$ cat src/rtl/axi_pkg.sv
// rtl/axi_pkg.sv - shared AXI encodings and reader state type
package axi_pkg;

  localparam logic [1:0] BURST_FIXED = 2'd0;
  localparam logic [1:0] BURST_INCR  = 2'd1;
  localparam logic [1:0] BURST_WRAP  = 2'd2;

  localparam logic [1:0] RESP_OKAY   = 2'd0;
  localparam logic [1:0] RESP_EXOKAY = 2'd1;
  localparam logic [1:0] RESP_SLVERR = 2'd2;
  localparam logic [1:0] RESP_DECERR = 2'd3;

  typedef enum logic [2:0] {
    ST_IDLE,
    ST_ADDR,
    ST_DATA,
    ST_DRAIN,
    ST_DONE
  } state_e;

endpackage

$ cat src/rtl/axi_stream_reg.sv
// rtl/axi_stream_reg.sv - one-entry registered valid/ready slice
module axi_stream_reg #(
  parameter int WIDTH = 32
) (
  input  logic             clk_i,
  input  logic             rst_i,
  input  logic [WIDTH-1:0] s_tdata_i,
  input  logic             s_tlast_i,
  input  logic             s_tvalid_i,
  output logic             s_tready_o,
  output logic [WIDTH-1:0] m_tdata_o,
  output logic             m_tlast_o,
  output logic             m_tvalid_o,
  input  logic             m_tready_i
);

  logic [WIDTH-1:0] data_q, data_d;
  logic             last_q, last_d;
  logic             valid_q, valid_d;

  // Ready while empty or draining, so a pop and a push can share one cycle.
  assign s_tready_o = !valid_q || m_tready_i;

  always_comb begin
    data_d  = data_q;
    last_d  = last_q;
    valid_d = valid_q;
    if (s_tvalid_i && s_tready_o) begin
      data_d  = s_tdata_i;
      last_d  = s_tlast_i;
      valid_d = 1'b1;
    end else if (m_tready_i) begin
      valid_d = 1'b0;
    end
  end

  always_ff @(posedge clk_i or posedge rst_i) begin
    if (rst_i) begin
      data_q  <= '0;
      last_q  <= 1'b0;
      valid_q <= 1'b0;
    end else begin
      data_q  <= data_d;
      last_q  <= last_d;
      valid_q <= valid_d;
    end
  end

  assign m_tdata_o  = data_q;
  assign m_tlast_o  = last_q;
  assign m_tvalid_o = valid_q;

endmodule

$ cat src/rtl/axi_master_burst_reader.sv
// rtl/axi_master_burst_reader.sv - single INCR burst AXI read initiator
module axi_master_burst_reader
  import axi_pkg::*;
#(
  parameter int ADDRESS_WIDTH = 8,
  parameter int DATA_WIDTH    = 32,
  parameter int STROBE_WIDTH  = DATA_WIDTH / 8,
  parameter int MAX_SIZE      = $clog2(STROBE_WIDTH)
) (
  input  logic                     aclk,
  input  logic                     areset,
  input  logic                     cmd_valid,
  output logic                     cmd_ready,
  input  logic [ADDRESS_WIDTH-1:0] cmd_addr,
  input  logic [7:0]               cmd_len,
  input  logic [2:0]               cmd_size,
  output logic [ADDRESS_WIDTH-1:0] araddr,
  output logic [7:0]               arlen,
  output logic [2:0]               arsize,
  output logic [1:0]               arburst,
  output logic                     arvalid,
  input  logic                     arready,
  input  logic [DATA_WIDTH-1:0]    rdata,
  input  logic [1:0]               rresp,
  input  logic                     rlast,
  input  logic                     rvalid,
  output logic                     rready,
  output logic [DATA_WIDTH-1:0]    out_data,
  output logic                     out_last,
  output logic                     out_valid,
  input  logic                     out_ready,
  output logic                     done,
  output logic                     error
);

  localparam logic [2:0] MAX_SIZE_L = 3'(MAX_SIZE);

  state_e                     state_q, state_d;
  logic [ADDRESS_WIDTH-1:0]   addr_q, addr_d;
  logic [7:0]                 len_q, len_d;
  logic [2:0]                 size_q, size_d;
  logic [8:0]                 expected_q, expected_d;
  logic [8:0]                 count_q, count_d;
  logic                       error_q, error_d;
  logic                       done_q, done_d;

  logic [8:0]                 count_inc;
  logic                       beat_last;
  logic                       slice_in_valid;
  logic                       slice_in_ready;

  assign count_inc = count_q + 9'd1;
  assign beat_last = (count_inc == expected_q);

  always_comb begin
    state_d        = state_q;
    addr_d         = addr_q;
    len_d          = len_q;
    size_d         = size_q;
    expected_d     = expected_q;
    count_d        = count_q;
    error_d        = error_q;
    done_d         = 1'b0;
    cmd_ready      = 1'b0;
    arvalid        = 1'b0;
    rready         = 1'b0;
    slice_in_valid = 1'b0;
    case (state_q)
      ST_IDLE: begin
        cmd_ready = 1'b1;
        if (cmd_valid) begin
          addr_d  = cmd_addr;
          len_d   = cmd_len;
          size_d  = cmd_size;
          count_d = '0;
          error_d = 1'b0;
          if (cmd_size > MAX_SIZE_L) begin
            error_d = 1'b1;
            state_d = ST_DONE;
          end else begin
            state_d = ST_ADDR;
          end
        end
      end
      ST_ADDR: begin
        arvalid = 1'b1;
        if (arready) begin
          expected_d = {1'b0, len_q} + 9'd1;
          count_d    = '0;
          state_d    = ST_DATA;
        end
      end
      ST_DATA: begin
        rready         = slice_in_ready;
        slice_in_valid = rvalid;
        if (rvalid && slice_in_ready) begin
          count_d = count_inc;
          // A misplaced or missing rlast is flagged but never shortens the burst.
          if ((rresp != RESP_OKAY) || (rlast != beat_last)) begin
            error_d = 1'b1;
          end
          if (beat_last) begin
            state_d = ST_DRAIN;
          end
        end
      end
      ST_DRAIN: begin
        if (!out_valid || out_ready) begin
          state_d = ST_DONE;
        end
      end
      ST_DONE: begin
        done_d  = 1'b1;
        state_d = ST_IDLE;
      end
      default: state_d = ST_IDLE;
    endcase
  end

  always_ff @(posedge aclk or posedge areset) begin
    if (areset) begin
      state_q    <= ST_IDLE;
      addr_q     <= '0;
      len_q      <= '0;
      size_q     <= '0;
      expected_q <= '0;
      count_q    <= '0;
      error_q    <= 1'b0;
      done_q     <= 1'b0;
    end else begin
      state_q    <= state_d;
      addr_q     <= addr_d;
      len_q      <= len_d;
      size_q     <= size_d;
      expected_q <= expected_d;
      count_q    <= count_d;
      error_q    <= error_d;
      done_q     <= done_d;
    end
  end

  axi_stream_reg #(
    .WIDTH(DATA_WIDTH)
  ) u_out_slice (
    .clk_i      (aclk),
    .rst_i      (areset),
    .s_tdata_i  (rdata),
    .s_tlast_i  (beat_last),
    .s_tvalid_i (slice_in_valid),
    .s_tready_o (slice_in_ready),
    .m_tdata_o  (out_data),
    .m_tlast_o  (out_last),
    .m_tvalid_o (out_valid),
    .m_tready_i (out_ready)
  );

  assign araddr  = addr_q;
  assign arlen   = len_q;
  assign arsize  = size_q;
  assign arburst = BURST_INCR;
  assign done    = done_q;
  assign error   = error_q;

endmodule

$ cat config.mk
export PLATFORM = ihp-sg13g2
export DESIGN_NAME = axi_master_burst_reader
export DESIGN_NICKNAME = d
export VERILOG_FILES = /design/src/rtl/axi_pkg.sv /design/src/rtl/axi_stream_reg.sv /design/src/rtl/axi_master_burst_reader.sv
export SDC_FILE = /design/constraint.sdc
export NUM_CORES = 1
export LEC_CHECK = 0
export BUFFER_PORTS_ARGS = -buffer_cell sg13g2_buf_2
export CORE_ASPECT_RATIO = 0.6
export CORE_UTILIZATION = 57
export CTS_BUF_LIST = sg13g2_buf_2
export DETAILED_ROUTE_END_ITERATION = 10
export PLACE_DENSITY = 0.86
export SYNTH_ARGS = -nofsm -noshare
export SYNTH_HDL_FRONTEND = slang
export SYNTH_SLANG_ARGS = --single-unit
$ cat constraint.sdc
create_clock -name aclk -period 4.9 [get_ports aclk]
set_input_delay 0.98 -clock aclk [delete_from_list [all_inputs] [get_ports aclk]]
set_output_delay 0.98 -clock aclk [all_outputs]
set_load 0.02 [all_outputs]
-- Yosys cells after proc, flatten, opt, wreduce, memory -nomap -nowiden
Cells that the tools add are included.
- register bits after elaboration: 76
- bits of input ports: 60
- output and inout port bits: 60
- word-level logic and storage cells: 64
- add/subtract/negate cells: 2
- $lt $le $gt $ge: 1
- eq/ne operators: 12
- muxes and demuxes: 23
- reduce and logical (&&, ||, !) cells: 15
- operators by type and width (kind ; count):
    $mux W9 ; 3
    $pmux W9 S3 ; 1
    $mux W3 ; 6
    $ne A2 B2 Y1 const B ; 6
    $pmux W3 S4 ; 1
    $mux W1 ; 11
    $add A8 B1 Y9 const B ; 1
    $add A9 B1 Y9 const B ; 1
    $eq A9 B9 Y1 ; 1
    $reduce_and A4 Y1 ; 2
    $eq A3 B2 Y1 const B ; 2
    $reduce_bool A2 Y1 ; 3
    $reduce_and A5 Y1 ; 1
    $reduce_and A2 Y1 ; 2
    $eq A3 B1 Y1 const B ; 1
    $eq A3 B3 Y1 const B ; 1
    $gt A3 B2 Y1 const B ; 1
    $logic_not A3 Y1 ; 1
    $reduce_bool A3 Y1 ; 1
    $logic_and A1 B1 Y1 ; 2
    $logic_or A1 B1 Y1 ; 2
    $pmux W1 S2 ; 1
    $logic_not A1 Y1 ; 1
    $ne A1 B1 Y1 ; 1

-- Logic depth before layout (Yosys ltp)
Gate-level depths: netlist of run 1.
- depth in word-level cells: 7
- gate-level depth with buffers: 9
- depth with buffers taken out: 6

-- Hierarchy
Synthesis of run 1 repeated with hierarchy kept, for this count alone.
- cells, all modules: 314
- area, all modules: 6437.5 sq um
- by module, submodules not included (module ; instances ; cells each ; area each (sq um) ; seq. area each (sq um)):
    axi_master_burst_reader ; 1 ; 240 ; 4057.0 ; 2057.5
    axi_stream_reg ; 1 ; 74 ; 2380.5 ; 1665.6

-- Worst setup path before layout of run 1
OpenSTA, ideal clock, no wires.
- kind: in2out
- from: input out_ready
- to: output rready
- arrival time: 1264 ps
- data required time: 3920 ps
- setup slack: 2656 ps
- stages on the path: 2
- buffers on the path: 0
- cells stage by stage: nand2b_1 -> and2_1
- longest elaborated chain between the ends: 2
- RTL lines (element ; line ; RTL):
    start, declared ; axi_master_burst_reader.sv:31 ; input logic out_ready,
    $logic_or A1 B1 Y1 ; axi_stream_reg.sv:22 ; assign s_tready_o = !valid_q || m_tready_i;
    $mux W1 ; axi_master_burst_reader.sv:68 ; case (state_q)
    end, declared ; axi_master_burst_reader.sv:27 ; output logic rready,
No other way between the ends.

-- Worst setup path after layout of run 1
Ends and elaborated chain as after synthesis.

==> results of run 1 <==
==> per-layer routing <==
metal   track usage  part of all wire  wire, µm  vias to the layer above
Metal5            0            0.0023        26                        -
Metal4            0             0.020       232                        2
Metal3       0.1412              0.52      5867                       53
Metal1            -                 -         -                     1381
Metal2       0.1717              0.46      5259                     1122
==> how the worst max path moves through the flow <==
| stage | slack [ps] | endpoint | start |
|---|---|---|---|
| 2_1_floorplan | 2390 | araddr[0]$_DFFE_PP0P_ | areset |
| 3_3_place_gp | 2380 | u_out_slice.m_tdata_o[11]$_DFFE_PP0P_ | out_ready |
| 3_5_place_dp | 2270 | u_out_slice.m_tdata_o[13]$_DFFE_PP0P_ | out_ready |
| 4_1_cts | 2490 | rready | out_ready |
| 5_1_grt | 2470 | rready | out_ready |
| 6_report | 2490 | rready | out_ready |
==> worst max-delay path: stages <==
cell,delay (ps)
buf_2,50
nand2b_1,180
and2_1,120
buf_2,100
==> cell type report <==
cell class	instances	area (µm²)
inverter	9	48.99
tie	2	14.52
clock inverter	4	21.77
sequential	76	3723
timing repair buffer	143	1250
multi-input combinational	196	2388
fill	469	3144
clock buffer	17	154.2
==> state kept, by name, summed over array words and instances (netlist names) <==
register,flops
u_out_slice.m_tdata_o,32
count_q,9
expected_q,9
araddr,8
arlen,8
arsize,3
state_q,3
done,1
error,1
u_out_slice.m_tlast_o,1
u_out_slice.m_tvalid_o,1
==> power by group <==
| group | internal, mW | total (mW) | switching (mW) |
|---|---|---|---|
| Sequential | 1.19 | 1.30 | 0.111 |
| Combinational | 0.337 | 0.686 | 0.350 |
| Clock | 0.0698 | 0.195 | 0.125 |
==> synthesized netlist by cell type <==
cell,count,area [µm²]
nor4_2,2,43.55
nand2b_1,10,90.72
nor2b_1,4,36.29
tiehi,1,7.258
xnor2_1,8,116.1
and2_1,7,63.50
buf_8,2,47.17
nor4_1,2,21.77
and3_1,1,12.70
nand3_1,9,81.65
or2_1,3,27.22
a21oi_1,16,145.2
xor2_1,6,87.09
o21ai_1,14,127.0
buf_1,13,94.35
a22oi_1,1,10.85
tielo,1,7.258
and4_1,2,29.03
inv_1,9,48.99
nand3b_1,2,25.40
a21o_1,5,63.50
mux2_1,56,1016
nand2_1,24,174.2
nor2_1,10,72.58
nand4_1,3,32.66
a221oi_1,2,29.03
dfrbpq_1,76,3723
nor3_1,9,81.65
==> per-stage QoR <==
stage | instance area, µm² | std cells | total power [mW] | util
3_5_place_dp | 7425 | 426 | 2.012 | 0.6910
2_1_floorplan | 6316 | 298 | 1.742 | -
4_1_cts | 7601 | 447 | 2.202 | 0.7074
5_1_grt | 7601 | 447 | 2.294 | 0.7074
3_3_place_gp | 7425 | 426 | 1.990 | 0.6910
6_report | 7601 | 447 | 2.184 | 0.7074
==> cells by family after synthesis <==
group	Yosys count	share of synthesized area
simple gates	88	0.1255
flops	76	0.5895
mux	56	0.1609
compound gates	38	0.05946
buf+inv	24	0.03016
xor+xnor	14	0.03217
other cells	2	0.002298
==> summary.md, run 1 <==
| Metric | Value |
|---|---|
| Clk buf depth | 2 |
| Yosys warns | 1 |
| CP max FO | 7 |
| Post-synthesis sequential area ratio | 0.5895 |
| IO Port Bufs | 117 |
| Vias after detailed routing | 2558 |
| FF+latch count, synth | 76 |
| Fin crit share | 0.4915 |
| WHS Path Cells | 2 |
| H-tree Lvls | 4 |
| Ratio of cells with drive above 1 in the final layout | 0.3043 |
| R2R Setup Slk | 2990 ps |
| HP Class | register to register |
| Clk_skew | 9.905 ps |
| Pins Over Slew Limit | 0 |
| TritonCTS buffer count | 17 |
| Clk sink count | 76 |
| Status | finished with violations |
| 1st-pass router iterations | 4 |
| Place WS | 2271 ps |
| Critical path arrival | 1430 ps |
| Final wirelength | 11390 µm |
| RSZ-0062 raised after global routing | false |
| CP startpoint kind | input pin |
| Post-route minimum period | 2408 ps |
| Worst-Skew Late Latency | 320 ps |
| Die H | 116.5 µm |
| GRT overflow | 0 |
| Failing checks | max-fanout violations |
| Most frequent cells in the layout | buf_2 (134), dfrbpq_1 (76), mux2_1 (56) |
| DIE AREA | 19920 µm² |
| Synthesized area | 6316 µm² |
| Final TNS setup | 0 ps |
| Ports | 120 |
| Hold Vio Cnt, Final | 0 |
| Setup bufs post-CTS | 0 |
| Vias in the first global route | 2849 |
| ANT nets after route | 0 |
| Syn nets | 358 |
| Largest net degree at the start of global routing | 17 |
| Post-CTS Hold Fix Bufs | 0 |
| Hold Path Origin | expected_q[7]$_DFFE_PP0P_ |
| Starting Density | 0.5878 |
| Crit path kind | input pin to primary output |
| RePlAce Congestion | roughly 0.54 |
| Wire per inst | 25.47 µm |
| Area Growth Syn to Fin | 20.34% |
| Power Density | 287.3 nW/µm² |
| Worst Hold End | expected_q[7]$_DFFE_PP0P_ |
| Peak VDD IR | approximately 0.0026 V |
| Post-Syn Area per Cell | between 20 and 25 µm² |
| R2R Path End | u_out_slice.m_tdata_o[13]$_DFFE_PP0P_ |
| Reg-to-Reg Start | state_q[1]$_DFFE_PP0P_ |
| Max-cap viol count | 0 |
| Die Wd | 170.9 µm |
| WP data required | about 3900 ps |
| Max Fclk | 415.2 MHz |
| Initial antenna violation count | 0 |
| ANT cells | 0 |
| Leak pwr | 247.9 nW |
| Finish-stage setup viols | 0 |
| Total Nets Final | between 500 and 600 |
| Worst setup margin | between 2000 and 2500 ps |
| Worst r2r path cells | 7 |
| CORE AREA | 10740 µm² |
| Clock transition at path regs | around 60 ps |
| Post-route DRC | 0 |
| GR Util All Layers | 0.07769 |
| Slew headroom | 0.8700 |
| Cells after Synth | 298 |
| Post-DP HPWL | just over 9000 µm |
| Post-CTS sizing | 0 |
| Unique masters post-synth | 28 |
| Max-fanout violation count | 1 |
| DR iter-0 viols | 104 |
| Vias per inst | between 5 and 6 |
| WHS | 303.9 ps |
| Crit. End Element | primary output |
| Worst Max-Slew Pin Slew | 326.0 ps |
| Commonest non-fill, non-tap cell in the layout | buf_2 |
| Cell Rows | 21 |
| Tap cells | 0 |
| First-pass GRT wire length | 17780 µm |
| CTS tree | built |
| Root Driver | buf_2 |
Power figures use the tool's default switching activity.
==> run 2, diff against run 1 <==
--- a/config.mk
+++ b/config.mk
@@ -7,10 +7,10 @@
 export LEC_CHECK = 0
 export BUFFER_PORTS_ARGS = -buffer_cell sg13g2_buf_2
 export CORE_ASPECT_RATIO = 0.6
-export CORE_UTILIZATION = 57
+export CORE_UTILIZATION = 48
 export CTS_BUF_LIST = sg13g2_buf_2
 export DETAILED_ROUTE_END_ITERATION = 10
-export PLACE_DENSITY = 0.86
+export PLACE_DENSITY = 0.77
 export SYNTH_ARGS = -nofsm -noshare
 export SYNTH_HDL_FRONTEND = slang
 export SYNTH_SLANG_ARGS = --single-unit
==> constraint.sdc (replaced) <==
create_clock -name aclk -period 2.2 [get_ports aclk]
set_input_delay 0.44 -clock aclk [delete_from_list [all_inputs] [get_ports aclk]]
set_output_delay 0.44 -clock aclk [all_outputs]
set_load 0.02 [all_outputs]
==> run 2 against run 1 <==
  * The run still ends with max-fanout violations unresolved
  * Clock power increased by 130%
  * Combinational power grew 120%
  * Design area rose by 0.12%
  * Total power is 120% higher
  * Final cell count is 0.22% higher
  * Die area is 14% higher
  * Critical endpoint is now error$_DFFE_PP0P_
==> summary.md, run 2 (synthesis gave the netlist of run 1 again) <==
| Metric | Value |
|---|---|
| Leak pwr | 367.9 nW (was 247.9 nW) |
| Crit path kind | register to register (was input pin to primary output) |
| Sw frac | 0.2702 (was 0.2682) |
| Worst setup margin | 626.3 ps (was 2492 ps) |
| Fin area | 7610 µm² (was 7601 µm²) |
| Max Fclk | 635.5 MHz |
| Area of the multi-input gates | 2388 µm² (unchanged) |
| Setup bufs post-CTS | 0 (unchanged) |
| HP Class | input pin to register (was register to register) |
| Sequential share of power | 0.594 (was 0.596) |
| Clk_skew | 11.97 ps (was 9.905 ps) |
| WP data required | 2380 ps (was 3920 ps) |
| Clock transition at path regs | 70 ps (was 60 ps) |
| 1st-pass router iterations | 4 (unchanged) |
| Power, Total | 4.878 mW (was 2.184 mW) |
| Area Growth Syn to Fin | 20.48% (was 20.34%) |
| Slowest-stage cell, CP | a221oi_1 (was nand2b_1) |
| Root Driver | buf_2 (unchanged) |
| Ports | 120 (unchanged) |
| Fin crit share | 0.7153 |
| Hold Vio Cnt, Final | 0 (unchanged) |
| Critical path arrival | 1760 ps (was 1430 ps) |
| IO Port Bufs | 117 (unchanged) |
| Max-cap viol count | 0 (unchanged) |
| Metal2 WL | 5254 µm (was 5259 µm) |
| Ratio of cells with drive above 1 in the final layout | 0.3058 (was 0.3043) |
| Die Wd | 183.1 µm (was 170.9 µm) |
| Pins Over Slew Limit | 0 (unchanged) |
| H-tree Lvls | 4 (unchanged) |
| Final wirelength | 11750 µm (was 11390 µm) |
| R2R Setup Slk | 630 ps (was 2990 ps) |
| Place WS | 462.9 ps (was 2271 ps) |
| CP max FO | 6 (was 7) |
| RePlAce Congestion | 0.5418 (was 0.5415) |
| Pint | 3.560 mW (was 1.598 mW) |
| Worst-Skew Late Latency | 320 ps (about the same) |
| First-pass GRT wire length | 17650 µm (was 17780 µm) |
| Sequential cell area | 3723 µm² (unchanged) |
| Die H | 123.9 µm (was 116.5 µm) |
| WHS Path Cells | 2 (unchanged) |
| Starting Density | 0.4930 (was 0.5878) |
| Vias per inst | 5.578 (was 5.723) |
| Clk sink count | 76 (unchanged) |
| Placed instance area | 7434 µm² (was 7425 µm²) |
| DR WL Metal4 | 44 µm (was 232 µm) |
| Most frequent cells in the layout | buf_2 (135), dfrbpq_1 (76), mux2_1 (56) (was buf_2 (134), dfrbpq_1 (76), mux2_1 (56)) |
| Worst Max-Slew Pin Slew | 417.5 ps (was 326.0 ps) |
| DIE AREA | 22680 µm² (was 19920 µm²) |
| Clk buf depth | 2 (unchanged) |
| DR WL Metal3 | 6448 µm (was 5867 µm) |
| Placed Instances | 427 (was 426) |
| Power Density | 641.1 nW/µm² (was 287.3 nW/µm²) |
| Commonest non-fill, non-tap cell in the layout | buf_2 (unchanged) |
| Fillers | 671 (was 469) |
| Buf+Inv Stages, Crit Path | 0 (was 2) |
| Max-fanout violation count | 1 (unchanged) |
| Failing checks | max-fanout violations (unchanged) |
| CP startpoint kind | register (was input pin) |
| Worst r2r path cells | 6 (was 7) |
| Final TNS setup | 0 ps (unchanged) |
| CTS tree | built (unchanged) |
| Wire per inst | 26.22 µm (was 25.47 µm) |
| Finish-stage setup viols | 0 (unchanged) |
| Worst Hold End | u_out_slice.m_tdata_o[28]$_DFFE_PP0P_ (was expected_q[7]$_DFFE_PP0P_) |
| CORE AREA | 12810 µm² (was 10740 µm²) |
| Post-DP HPWL | 9486 µm (was 9349 µm) |
| Non-Filler Instances | 448 (was 447) |
| Combinational share of power | 0.313 (was 0.314) |
| Peak VDD IR | 0.007266 V (was 0.002623 V) |
| Reg-to-Reg Start | count_q[0]$_DFFE_PP0P_ (was state_q[1]$_DFFE_PP0P_) |
| Post-route minimum period | 1574 ps |
| Clock power frac | 0.092 (was 0.089) |
| Initial antenna violation count | 0 (unchanged) |
| WHS | 306.9 ps (was 303.9 ps) |
| DR iter-0 viols | 93 (was 104) |
| Total Nets Final | 506 (was 505) |
| Critical path cell sequence | and4_1 -> nand4_1 -> or2_1 -> a221oi_1 -> a21oi_1 -> nor4_2 (was buf_2 -> nand2b_1 -> and2_1 -> buf_2) |
| TritonCTS buffer count | 17 (unchanged) |
| Largest net degree at the start of global routing | 17 (unchanged) |
| Vias in the first global route | 2773 (was 2849) |
| Max FFs per register | 32 (unchanged) |
| Tap cells | 0 (unchanged) |
| Status | finished with violations (unchanged) |
| R2R Path End | error$_DFFE_PP0P_ (was u_out_slice.m_tdata_o[13]$_DFFE_PP0P_) |
| Post-CTS sizing | 0 (unchanged) |
| Hold Path Origin | rdata[28] (was expected_q[7]$_DFFE_PP0P_) |
| Post-CTS Hold Fix Bufs | 0 (unchanged) |
| RSZ-0062 raised after global routing | false (unchanged) |
| ANT cells | 0 (unchanged) |
| ANT nets after route | 0 (unchanged) |
| Cell Rows | 23 (was 21) |
| CP peak stage delay | 290 ps (was 180 ps) |
| CP top delay family | simple AND/OR/NAND/NOR gates (unchanged) |
| P_sw | 1.318 mW (was 0.5856 mW) |
| Final Util | 0.5940 (was 0.7074) |
| Slew headroom | 0.8335 (was 0.8700) |
| Vias after detailed routing | 2499 (was 2558) |
| GRT overflow | 0 (unchanged) |
| GR Util All Layers | 0.06871 (was 0.07769) |
| Post-route DRC | 0 (unchanged) |
| Crit. End Element | register (was primary output) |
## run 2: cell type report
cell class              count  area share
tie cells                   2    0.001907
clock buffers              17     0.02027
clock inverters             4    0.002861
inverters                   9    0.006438
multi-input cells         196      0.3138
flip-flops and latches     76      0.4893
repair buffers            144      0.1655
## run 2: metal layers
layer,track usage,share of wire
Metal2,0.1373,0.45
Metal4,0,0.0037
Metal3,0.1363,0.55
Metal5,0,0
## run 2: power by group through the flow
stage / clock network, mW / logic, mW / registers (mW)
4_1_cts: 0.465 / 1.55 / 2.91
2_1_floorplan: 0 / 0.721 / 3.16
5_1_grt: 0.516 / 1.66 / 2.96
6_report: 0.449 / 1.53 / 2.90
3_5_place_dp: 0 / 1.55 / 2.94
3_3_place_gp: 0 / 1.51 / 2.94
## run 2: worst max-delay path by stage
stage                                 startpoint                                     to  slack [ps]  depth (start not counted)
after global routing      count_q[0]$_DFFE_PP0P_                      error$_DFFE_PP0P_         500                          6
after floorplan                           areset                  araddr[0]$_DFFE_PP0P_         230                          1
after detailed placement               out_ready  u_out_slice.m_tdata_o[25]$_DFFE_PP0P_         460                          7
after CTS                 count_q[0]$_DFFE_PP0P_                      error$_DFFE_PP0P_         620                          6
final                     count_q[0]$_DFFE_PP0P_                      error$_DFFE_PP0P_         630                          6
after global placement                 out_ready  u_out_slice.m_tdata_o[21]$_DFFE_PP0P_         550                          7
## run 2: worst reg2reg max path, delay by kind of cell (launching register included)
kind | cells | stage delay (ps)
AND/OR/NAND/NOR | 4 | 740
flip-flops | 1 | 250
AO/OA/AOI/OAI | 2 | 440
==> run 3, diff against run 2 <==
--- a/config.mk
+++ b/config.mk
@@ -7,10 +7,10 @@
 export LEC_CHECK = 0
 export BUFFER_PORTS_ARGS = -buffer_cell sg13g2_buf_2
 export CORE_ASPECT_RATIO = 0.6
-export CORE_UTILIZATION = 48
+export CORE_UTILIZATION = 53
 export CTS_BUF_LIST = sg13g2_buf_2
 export DETAILED_ROUTE_END_ITERATION = 10
-export PLACE_DENSITY = 0.77
+export PLACE_DENSITY = 0.81
 export SYNTH_ARGS = -nofsm -noshare
 export SYNTH_HDL_FRONTEND = slang
 export SYNTH_SLANG_ARGS = --single-unit
==> constraint.sdc (replaced) <==
create_clock -name aclk -period 1.5 [get_ports aclk]
set_input_delay 0.3 -clock aclk [delete_from_list [all_inputs] [get_ports aclk]]
set_output_delay 0.3 -clock aclk [all_outputs]
set_load 0.02 [all_outputs]
==> run 3 against run 2 <==
  * The flow still finishes with violations (max-fanout violations)
  * Combinational power rose by 50%
  * Global-route usage rose by 0.81 points
  * Largest cell class unchanged
  * Clock skew rose by 1.0 ps
  * Sequential share of layout area fell by 0.79 points
  * Non-clock buffer count rose by 13
==> summary.md, run 3 (synthesis gave the netlist of run 1 again) <==
| Metric | Value |
|---|---|
| HP Class | input pin to register (unchanged) |
| Crit path kind | register to register (unchanged) |
| Leak pwr | 295.8 nW (was 367.9 nW) |
| R2R Setup Slk | 90 ps (was 630 ps) |
| Most frequent cells in the layout | buf_2 (138), dfrbpq_1 (76), mux2_1 (56) (was buf_2 (135), dfrbpq_1 (76), mux2_1 (56)) |
| GR Util All Layers | 0.07677 (was 0.06871) |
| Setup crit start | count_q[3]$_DFFE_PP0P_ (was count_q[0]$_DFFE_PP0P_) |
| Worst r2r path cells | 8 (was 6) |
| RePlAce Congestion | 0.5423 (was 0.5418) |
| Max-fanout violation count | 1 (unchanged) |
| Hold Path Origin | rdata[5] (was rdata[28]) |
| Non-Filler Instances | 461 (was 448) |
| First-pass GRT wire length | 18370 µm (was 17650 µm) |
| TritonCTS buffer count | 17 (unchanged) |
| CP startpoint kind | register (unchanged) |
| Place WS | 40.50 ps (was 462.9 ps) |
| Vias after detailed routing | 2608 (was 2499) |
| Power, Total | 7.199 mW (was 4.878 mW) |
| Critical path cell sequence | and4_1 -> nand4_1 -> or2_1 -> a221oi_1 -> buf_2 -> buf_1 -> nand3_1 -> a21oi_1 (was and4_1 -> nand4_1 -> or2_1 -> a221oi_1 -> a21oi_1 -> nor4_2) |
| CP max FO | 5 (was 6) |
| Final Util | 0.6613 (was 0.5940) |
| Post-route minimum period | 1412 ps (was 1574 ps) |
| Post-DP HPWL | 9707 µm (was 9486 µm) |
| Power Density | 930.7 nW/µm² (was 641.1 nW/µm²) |
| Vias per inst | 5.657 (was 5.578) |
| Metal2 WL | 5519 µm (was 5254 µm) |
| Slew headroom | 0.9021 (was 0.8335) |
| Ratio of cells with drive above 1 in the final layout | 0.3102 (was 0.3058) |
| Placed Instances | 437 (was 427) |
| Total Nets Final | 519 (was 506) |
| DR iter-0 viols | 92 (was 93) |
| DR WL Metal3 | 6214 µm (was 6448 µm) |
| Clk buf depth | 2 (unchanged) |
| Initial antenna violation count | 0 (unchanged) |
| Finish-stage setup viols | 0 (unchanged) |
| Worst setup margin | 87.87 ps (was 626.3 ps) |
| IO Port Bufs | 117 (unchanged) |
| Worst Hold End | u_out_slice.m_tdata_o[5]$_DFFE_PP0P_ (was u_out_slice.m_tdata_o[28]$_DFFE_PP0P_) |
| Failing checks | max-fanout violations (unchanged) |
| Fin crit share | 0.9414 (was 0.7153) |
| Clock transition at path regs | 70 ps (about the same) |
| Max Fclk | 708.2 MHz (was 635.5 MHz) |
| CP peak stage delay | 240 ps (was 290 ps) |
| Post-CTS sizing | 0 (unchanged) |
| Critical path arrival | 1610 ps (was 1760 ps) |
| Buf+Inv Stages, Crit Path | 2 (was 0) |
| Top sig layer | Metal4 (unchanged) |
| DR WL Metal4 | 152 µm (was 44 µm) |
| Vias in the first global route | 2895 (was 2773) |
| R2R Path End | state_q[0]$_DFFE_PP0P_ (was error$_DFFE_PP0P_) |
| Max-cap viol count | 0 (unchanged) |
| Starting Density | 0.5400 (was 0.4930) |
| Worst Max-Slew Pin Slew | 245.5 ps (was 417.5 ps) |
| WP data required | 1700 ps (was 2380 ps) |
| Clk_skew | 12.97 ps (was 11.97 ps) |
| CTS tree | built (unchanged) |
| Commonest non-fill, non-tap cell in the layout | buf_2 (unchanged) |
| Worst-Skew Late Latency | 320 ps (about the same) |
| Root Driver | buf_2 (unchanged) |
| Area Growth Syn to Fin | 22.46% (was 20.48%) |
| Tap cells | 0 (unchanged) |
| CP top delay family | simple AND/OR/NAND/NOR gates (unchanged) |
| WHS Path Cells | 2 (unchanged) |
| Die H | 119.6 µm (was 123.9 µm) |
| Wire per inst | 25.78 µm (was 26.22 µm) |
| Clk sink count | 76 (unchanged) |
| Pins Over Slew Limit | 0 (unchanged) |
| Final wirelength | 11890 µm (was 11750 µm) |
| ANT nets after route | 0 (unchanged) |
| Ports | 120 (unchanged) |
| Die Wd | 175.9 µm (was 183.1 µm) |
| Slowest-stage cell, CP | dfrbpq_1 (was a221oi_1) |
| Reg-to-Reg Start | count_q[3]$_DFFE_PP0P_ (was count_q[0]$_DFFE_PP0P_) |
| GRT overflow | 0 (unchanged) |
| Peak VDD IR | 0.009625 V (was 0.007266 V) |
| Post-route DRC | 0 (unchanged) |
| Hold Vio Cnt, Final | 0 (unchanged) |
| Crit. End Element | register (unchanged) |
| 1st-pass router iterations | 4 (unchanged) |
| ANT cells | 0 (unchanged) |
| Largest net degree at the start of global routing | 17 (unchanged) |
| Status | finished with violations (unchanged) |
| CORE AREA | 11700 µm² (was 12810 µm²) |
| Max FFs per register | 32 (unchanged) |
| DIE AREA | 21030 µm² (was 22680 µm²) |
| WHS | 167.2 ps (was 306.9 ps) |
| H-tree Lvls | 4 (unchanged) |
| Cell Rows | 22 (was 23) |
==> run 3: cell count changes in the layout (fill, tap and decap cells not counted), sizes merged <==
cell	delta
buf	+13
==> run 3: worst max-delay path by stage <==
stage                             end  cells after the start  slack [ps]
6_report       state_q[0]$_DFFE_PP0P_                      8          90
5_1_grt             error$_DFFE_PP0P_                      7         -10
4_1_cts             error$_DFFE_PP0P_                      6          20
3_5_place_dp        error$_DFFE_PP0P_                      6          40
3_3_place_gp        error$_DFFE_PP0P_                      6         110
2_1_floorplan       error$_DFFE_PP0P_                      8         130
==> run 3: routing by layer <==
layer / global-route usage / up-vias
Metal1: - / 1406
Metal4: 0 / 0
Metal2: 0.1649 / 1162
Metal3: 0.1437 / 40
Metal5: 0 / -
==> run 3: per-stage QoR <==
stage	instance area (µm²)	TNS, ps
after floorplan	6318	0
after global placement	7535	0
after detailed placement	7535	0
after CTS	7711	0
after global routing	7735	-10.03
final	7735	0
==> run 3: power breakdown <==
| group | total, mW | internal [mW] | switching [mW] |
|---|---|---|---|
| clock | 0.646 | 0.228 | 0.418 |
| sequential | 4.26 | 3.89 | 0.366 |
| combinational | 2.29 | 1.13 | 1.16 |
| total | 7.20 | 5.25 | 1.95 |
==> run 3: area by class of cell <==
type / count / area [µm²]
multi-input cells: 196 / 2388
clock buffers: 17 / 154.2
fillers: 561 / 3961
inverters: 9 / 50.80
flip-flops and latches: 76 / 3723
clock inverters: 4 / 21.77
repair buffers: 157 / 1383
tie cells: 2 / 14.52
==> run 3: what timing repair did <==
action,4_1_cts,5_1_grt
setup buffers,0,3
endpoints found under the setup margin,0,2
hold buffers,0,0
hold endpoints to repair,0,0
